===== config.mk =====
export PLATFORM = ihp-sg13g2
export DESIGN_NAME = nine_segment_symbol_sequencer
export DESIGN_NICKNAME = d
export VERILOG_FILES = /design/src/rtl/nine_segment_symbol_sequencer.sv
export SDC_FILE = /design/constraint.sdc
export NUM_CORES = 1
export LEC_CHECK = 0
export BUFFER_PORTS_ARGS = -buffer_cell sg13g2_buf_2
export CORE_MARGIN = 20
export CORE_UTILIZATION = 30
export DETAILED_ROUTE_END_ITERATION = 8
export SETUP_SLACK_MARGIN = 0.1
export SLEW_MARGIN = 20
export SYNTH_ARGS = -nofsm -noshare
export SYNTH_HDL_FRONTEND = slang
export SYNTH_SLANG_ARGS = --single-unit

===== constraint.sdc =====
create_clock -name clk -period 2.8 [get_ports clk]
set_input_delay 0.7 -clock clk [delete_from_list [all_inputs] [get_ports clk]]
set_output_delay 0.7 -clock clk [all_outputs]
set_load 0.01 [all_outputs]

===== src/rtl/nine_segment_symbol_sequencer.sv =====
// Symbol FIFO feeding a 3x3 nine-segment glyph display with a per-glyph dwell timer.
// Optional feature macro: NSEG_BLANK_GAP_EN inserts a blank, busy gap of DWELL
// cycles after every glyph.
module nine_segment_symbol_sequencer #(
    parameter int unsigned DEPTH = 8,
    parameter int unsigned DWELL = 4
) (
    input  logic       clk,
    input  logic       rst_n,
    input  logic       in_valid,
    input  logic [3:0] in_code,
    output logic       in_ready,
    output logic [8:0] segments,
    output logic       busy,
    output logic [4:0] level
);

    localparam int unsigned AW = (DEPTH > 1) ? $clog2(DEPTH) : 1;
    localparam int unsigned CW = 8;
    localparam int unsigned LW = 5;
    localparam logic [CW-1:0] DWELL_M1 = CW'(DWELL - 1);

`ifdef NSEG_BLANK_GAP_EN
    typedef enum logic [1:0] {
        S_IDLE = 2'd0,
        S_SHOW = 2'd1,
        S_GAP  = 2'd2
    } state_t;
`else
    typedef enum logic [1:0] {
        S_IDLE = 2'd0,
        S_SHOW = 2'd1
    } state_t;
`endif

    state_t          r_state;
    state_t          w_state_nxt;
    logic [CW-1:0]   r_cnt;
    logic [CW-1:0]   w_cnt_nxt;
    logic [8:0]      r_seg;
    logic [8:0]      w_seg_nxt;

    logic [3:0]      r_mem [DEPTH];
    logic [AW-1:0]   r_wr_ptr;
    logic [AW-1:0]   r_rd_ptr;
    logic [LW-1:0]   r_level;

    logic            w_full;
    logic            w_empty;
    logic            w_push;
    logic            w_pop;
    logic [8:0]      w_head_glyph;

    // Code to 3x3 glyph, bit 3*row+col; codes without a glyph are blank.
    function automatic logic [8:0] glyph(input logic [3:0] code);
        logic [8:0] g;
        case (code)
            4'd0:    g = 9'h1EF;
            4'd1:    g = 9'h092;
            4'd2:    g = 9'h1D7;
            4'd3:    g = 9'h1F7;
            4'd4:    g = 9'h13D;
            4'd5:    g = 9'h1DF;
            4'd6:    g = 9'h1F9;
            4'd7:    g = 9'h127;
            4'd8:    g = 9'h1FF;
            4'd9:    g = 9'h13F;
            default: g = 9'h000;
        endcase
        return g;
    endfunction

    assign w_full       = (r_level == LW'(DEPTH));
    assign w_empty      = (r_level == '0);
    assign in_ready     = rst_n & ~w_full;
    assign w_push       = in_valid & in_ready;
    assign w_head_glyph = glyph(r_mem[r_rd_ptr]);

    // FIFO storage; writes only happen on an accepted transfer.
    always_ff @(posedge clk) begin
        if (w_push) begin
            r_mem[r_wr_ptr] <= in_code;
        end
    end

    // FIFO pointers and occupancy; simultaneous push and pop leave the level unchanged.
    always_ff @(posedge clk) begin
        if (!rst_n) begin
            r_wr_ptr <= '0;
            r_rd_ptr <= '0;
            r_level  <= '0;
        end else begin
            if (w_push) begin
                r_wr_ptr <= r_wr_ptr + AW'(1);
            end
            if (w_pop) begin
                r_rd_ptr <= r_rd_ptr + AW'(1);
            end
            case ({w_push, w_pop})
                2'b10:   r_level <= r_level + LW'(1);
                2'b01:   r_level <= r_level - LW'(1);
                default: r_level <= r_level;
            endcase
        end
    end

    // Sequencer state register.
    always_ff @(posedge clk) begin
        if (!rst_n) begin
            r_state <= S_IDLE;
        end else begin
            r_state <= w_state_nxt;
        end
    end

    // Dwell counter and displayed glyph registers.
    always_ff @(posedge clk) begin
        if (!rst_n) begin
            r_cnt <= '0;
            r_seg <= '0;
        end else begin
            r_cnt <= w_cnt_nxt;
            r_seg <= w_seg_nxt;
        end
    end

    // Next state, pop request and next display contents.
    always_comb begin
        w_state_nxt = r_state;
        w_cnt_nxt   = r_cnt;
        w_seg_nxt   = r_seg;
        w_pop       = 1'b0;
        case (r_state)
            S_IDLE: begin
                w_seg_nxt = '0;
                if (!w_empty) begin
                    w_pop       = 1'b1;
                    w_seg_nxt   = w_head_glyph;
                    w_cnt_nxt   = DWELL_M1;
                    w_state_nxt = S_SHOW;
                end
            end
            S_SHOW: begin
                if (r_cnt == '0) begin
`ifdef NSEG_BLANK_GAP_EN
                    w_seg_nxt   = '0;
                    w_cnt_nxt   = DWELL_M1;
                    w_state_nxt = S_GAP;
`else
                    if (!w_empty) begin
                        w_pop     = 1'b1;
                        w_seg_nxt = w_head_glyph;
                        w_cnt_nxt = DWELL_M1;
                    end else begin
                        w_seg_nxt   = '0;
                        w_state_nxt = S_IDLE;
                    end
`endif
                end else begin
                    w_cnt_nxt = r_cnt - CW'(1);
                end
            end
`ifdef NSEG_BLANK_GAP_EN
            S_GAP: begin
                w_seg_nxt = '0;
                if (r_cnt == '0) begin
                    if (!w_empty) begin
                        w_pop       = 1'b1;
                        w_seg_nxt   = w_head_glyph;
                        w_cnt_nxt   = DWELL_M1;
                        w_state_nxt = S_SHOW;
                    end else begin
                        w_state_nxt = S_IDLE;
                    end
                end else begin
                    w_cnt_nxt = r_cnt - CW'(1);
                end
            end
`endif
            default: begin
                w_seg_nxt   = '0;
                w_cnt_nxt   = '0;
                w_state_nxt = S_IDLE;
            end
        endcase
    end

    // Outputs derived from registered state only.
    always_comb begin
        segments = r_seg;
        busy     = (r_state != S_IDLE);
        level    = r_level;
    end

endmodule


==> results of run 1 <==
[power groups by stage]
stage | Sequential, mW | Combinational [mW] | Clock, mW
final | 1.60 | 0.967 | 1.17
after global routing | 1.62 | 1.08 | 1.23
after CTS | 1.60 | 0.964 | 1.19
after detailed placement | 1.61 | 0.958 | 0
after global placement | 1.60 | 0.944 | 0
after floorplan | 1.58 | 0.807 | 0
[layout by cell type (no fill, tap or decap), types with 8 or more instances in the layout]
cell	instances
mux2_1	40
buf_16	16
buf_2	22
inv_1	14
buf_1	15
o21ai_1	19
nor3_1	10
a21oi_1	11
a221oi_1	9
mux4_1	8
nor2_1	19
tiehi	63
nand2_1	19
dfrbpq_1	63
nand3_1	8
a22oi_1	8
[worst min-delay path: cells and delay by family (launching register included)]
family / cells / cell delay [ns]
flip-flops: 1 / 0.18
AND/OR/NAND/NOR: 1 / 0.04
AO/OA/AOI/OAI: 1 / 0.04
[registers in the layout (all words and copies together), names as in the netlist, named ones only]
| name | flops |
|---|---|
| level | 5 |
| r_cnt | 8 |
| r_mem | 32 |
| r_rd_ptr | 3 |
| r_state | 1 |
| r_wr_ptr | 3 |
| segments | 8 |
[worst paths after layout]
path | slack [ns] | startpoint | endpoint
setup / recovery | 0.75 | rst_n | in_ready
hold / removal | 0.29 | segments[3] | segments[3]
setup reg to reg | 1.12 | register | segments[5]
hold reg to reg | 0.29 | segments[3] | segments[3]
[routing by layer]
layer	GRT usage [%]	vias to the layer above	share of wire [%]	wire length [um]
Metal1	-	1265	-	-
Metal2	10.6	1068	53	5120
Metal3	7.05	28	46	4480
Metal4	0	0	1.5	149
Metal5	0	-	0	0
[logic make-up (layout without fill, tap and decap cells)]
logic type / count (synthesis) / in the layout / synth area share [%]
compound gates: 56 / 56 / 10.2
simple gates: 88 / 88 / 14.3
mux: 49 / 49 / 17.6
other cells: 1 / 63 / 0.121
buf+inv: 32 / 69 / 5.25
flops: 63 / 63 / 51.6
xor+xnor: 4 / 4 / 0.972
[stage by stage]
stage / total power, mW / cell area [um^2] / hold WS, ns
4_1_cts: 3.75 / 7250 / 0.284
6_report: 3.73 / 7250 / 0.286
3_3_place_gp: 2.55 / 6500 / 0.278
3_5_place_dp: 2.57 / 6500 / 0.276
5_1_grt: 3.92 / 7250 / 0.310
2_1_floorplan: 2.38 / 6430 / 0.272
[area by class of cell]
type,count,share of cell area (%)
clock inverter,1,0.0750
timing repair buffer,37,4.25
tie,63,6.30
multi-input combinational,197,35.4
sequential,63,42.5
clock buffer,17,10.3
inverter,14,1.08
==> impl_metrics.toml, run 1 <==
[layout]
multi_input_area_um2 = 2570
drive_gt1_share_pct = 12.8
nNetsFinal = 400
final_core_util_pct = 37.9
num_antenna_cells = 0
instances_no_fill = 392
area_delta_synth_final_pct = 21.4
fill_cells = 1198
regArea_um2 = 3090

[pwr]
pwr-share-clk_pct = 31.3
combPwrFrac_pct = 25.9
p_per_area_nw_per_um2 = 514
ir_drop_v = 0.00316
p_sw_share_pct = 25.6
seqPwrFrac_pct = 42.8
power.internal_mw = 2.78
p_leak_nw = 783
p_sw_uw = 956

[routing]
dr.pass1.iters = 4
drtAntennaViolNets = 0
wl_um = 9750
via_per_inst = 6.02
num_vias = 2361
drc = 0
avgRoutedWirePerCell_um = 24.9
drt_iter0_drc = 124

[timing]
fin_crit_ns = 2.05
finalHoldViolCount = 0
drv_slew = 0
slew_headroom_pct = 82.2
max_freq_mhz = 487
fin_crit_sh_pct = 73.3
grt_setup_unrepaired = "false"
drv_fanout = 1
setup_viol = 0
clock_skew_ns = 0.00326
layout_setup_ws_ns = 0.748
tns_ns = 0
worstMarginPinSlew_ns = 0.447

[place]
port-buffer-count = 22
numPlacedInstances = 374
gp_congestion = 0.516
dpl_worst_slack_ns = 0.744
place_hpwl_um = 7200

[synthesis]
synth_seq_cells = 63
ys.flop_type = "dfrbpq_1"
synth_area_um2 = 5980
synthTopCellsByArea = "dfrbpq_1 (52%), mux2_1 (12%), mux4_1 (5.1%), o21ai_1 (2.9%), nand2_1 (2.3%)"
synth_most_common_cell = "dfrbpq_1"
seq_area_frac_synth_pct = 51.6
yosys_warnings = 1
synthTopCellsByCount = "dfrbpq_1 (63), mux2_1 (40), nand2_1 (19), nor2_1 (19), o21ai_1 (19)"
synth_cells = 293
yosys.area.top_type = "dfrbpq_1"
synth_top_area_share_pct = 51.6
ys_types = 34
avgSynthCellArea_um2 = 20.4

[cts]
cts.sinks = 63
postCtsHoldBufs = 0
root_buffer = "buf_8"
clockBufferDepth = 2
insertion_delay_ns = 0.29
cts_resized = 0
htreeDepth = 4
clk_pin_slew_worst_paths_ns = 0.03
cts_tree = "built"
cts_buffers = 17
cts_setup_buffers = 0

[floorplan]
core_um2 = 19100
num_rows = 36
dieArea_um2 = 32800
taps = 0
num_io_pins = 23
die_w_um = 181
start_util_pct = 31.2
die_y_um = 181

[grt]
antenna_found_initial = 0
overflow = 0
grt_start_max_net_pins = 17
grt_pass1_vias = 2567
grt_pass1_wl_um = 16000
grtUsageTotal_pct = 4.31

[run_status]
status = "finished with violations"
violations = "max-fanout violations"

[critical_path]
slowest_delay_ns = 0.17
cp_common_cell = "buf_2"
path_cells = "buf_2 > buf_1 > inv_1 > a21oi_1 > buf_2"
required_ns = 2.10
cp_slowest_cell = "inv_1"
crit_buf_inv = 4
cp.depth = 5
cp.arrival_ns = 1.35
reg2reg_depth = 6
cpLargestDelayFamily = "buffers and inverters"
critical_path.endpoint_type = "output port"
start_kind = "input port"
path_max_fanout = 8
path_class = "input port to output port"

[min_path]
hold_path.class = "register to register"
holdPathStages = 2

[run]
cap_violations = 0
Power figures use the tool's default switching activity.
==> run 2, diff against run 1 <==
clock period = 2.1 ns   (was 2.8 ns; I/O delays follow)
==> impl_metrics.toml, run 2 (synthesis gave the netlist of run 1 again) <==
[run_status]
status = "finished with violations"
violations = "max-fanout violations"

[pwr]
p_sw_mw = 1.27
power.internal_mw = 3.70
ir_drop_v = 0.0111
p_per_area_nw_per_um2 = 683
seqPwrFrac_pct = 42.8
p_sw_share_pct = 25.5
pwr-share-clk_pct = 31.4
totalPowerFinal_mw = 4.98
p_leak_nw = 785
combPwrFrac_pct = 25.7

[grt]
antenna_found_initial = 0
grt_pass1_wl_um = 16000
grt_pass1_vias = 2509
grt_start_max_net_pins = 17
grtUsageTotal_pct = 4.34
overflow = 0

[floorplan]
num_rows = 36
core_um2 = 19100
die_y_um = 181
dieArea_um2 = 32800
start_util_pct = 31.2
taps = 0
num_io_pins = 23
die_w_um = 181

[cts]
cts_buffers = 17
htreeDepth = 4
clockBufferDepth = 2
clk_pin_slew_worst_paths_ns = 0.03
cts_resized = 0
cts.sinks = 63
root_buffer = "buf_8"
insertion_delay_ns = 0.29
cts_tree = "built"
postCtsHoldBufs = 0
cts_setup_buffers = 0

[critical_path]
cp_slowest_cell = "nor4_2"
start_kind = "register"
path_cells = "nor4_2 > buf_1 > a21oi_1 > buf_2"
crit_buf_inv = 2
path_max_fanout = 7
cp.arrival_ns = 1.20
slowest_delay_ns = 0.26
critical_path.endpoint_type = "output port"
required_ns = 1.57
cpLargestDelayFamily = "buffers and inverters"
path_class = "register to output port"

[place]
port-buffer-count = 22
place_hpwl_um = 7350
dpl_worst_slack_ns = 0.442
gp_congestion = 0.513

[timing]
max_freq_mhz = 578
hold_slack_ns = 0.286
worstMarginPinSlew_ns = 0.471
setup_viol = 0
finalHoldViolCount = 0
drv_fanout = 1
clock_skew_ns = 0.00413
grt_setup_unrepaired = "false"
layout_setup_ws_ns = 0.371
fin_crit_ns = 1.73
fin_crit_sh_pct = 82.3
tns_ns = 0
slew_headroom_pct = 81.2
drv_slew = 0

[routing]
num_vias = 2400
via_per_inst = 6.06
dr_wl_metal3_um = 4580
wl_um = 9920
avgRoutedWirePerCell_um = 25.1
wl_metal4_um = 218
drt_iter0_drc = 135
drtAntennaViolNets = 0
drc = 0
dr.pass1.iters = 4
metal2Wirelength_um = 5130

[min_path]
hold_path.class = "register to register"

[layout]
num_antenna_cells = 0
final_core_util_pct = 38.1
area_delta_synth_final_pct = 21.9
layout_common_cells = "dfrbpq_1 (63), tiehi (63), mux2_1 (40), buf_2 (22)"
largest_reg_flops = 32
drive_gt1_share_pct = 12.6
nNetsFinal = 404
regMostFlops = "r_mem"

[run]
cap_violations = 0
-- run 2: cell types whose count changed in the layout (fill, tap and decap cells not counted), sizes merged --
cell and change:
buf +4
-- run 2: cell type report --
cell class	instances	area, um^2
inverter	14	78.0
clock buffer	17	749
timing repair buffer	41	337
tie	63	457
clock inverter	1	5.44
fill	1182	11900
multi-input combinational	197	2570
sequential	63	3090
-- run 2: worst reg2reg max path: stages, from the launching register on --
cell and delay (ns):
dfrbpq_1 0.40, mux4_1 0.32, mux2_1 0.17, buf_1 0.12
a221oi_1 0.22, o21ai_1 0.09, a221oi_1 0.16
-- run 2: worst paths after layout --
path | start | endpoint | slack (ns) | depth (start not counted)
hold reg to reg | segments[2] | segments[2] | 0.29 | 2
setup reg to reg | register | segments[5] | 0.50 | 6
hold / removal | segments[2] | segments[2] | 0.29 | 2
setup / recovery | level[2] | in_ready | 0.37 | 4
-- run 2: power by group through the flow --
stage / registers (mW) / clock network, mW / logic [mW]
after floorplan: 2.10 / 0 / 1.08
after global placement: 2.14 / 0 / 1.26
after detailed placement: 2.14 / 0 / 1.28
after CTS: 2.13 / 1.59 / 1.29
after global routing: 2.15 / 1.64 / 1.43
final: 2.13 / 1.56 / 1.28
-- run 2: routing by layer --
layer	up-vias	global-route usage, %	share of wire (%)
Metal1	1278	-	-
Metal2	1072	10.7	52
Metal3	50	7.05	46
Metal4	0	0	2.2
Metal5	-	0	0
-- run 2: metrics by stage --
stage,instances,instance area [um^2]
2_1_floorplan,355,6430
3_3_place_gp,378,6530
3_5_place_dp,378,6530
4_1_cts,396,7280
5_1_grt,396,7280
6_report,396,7280
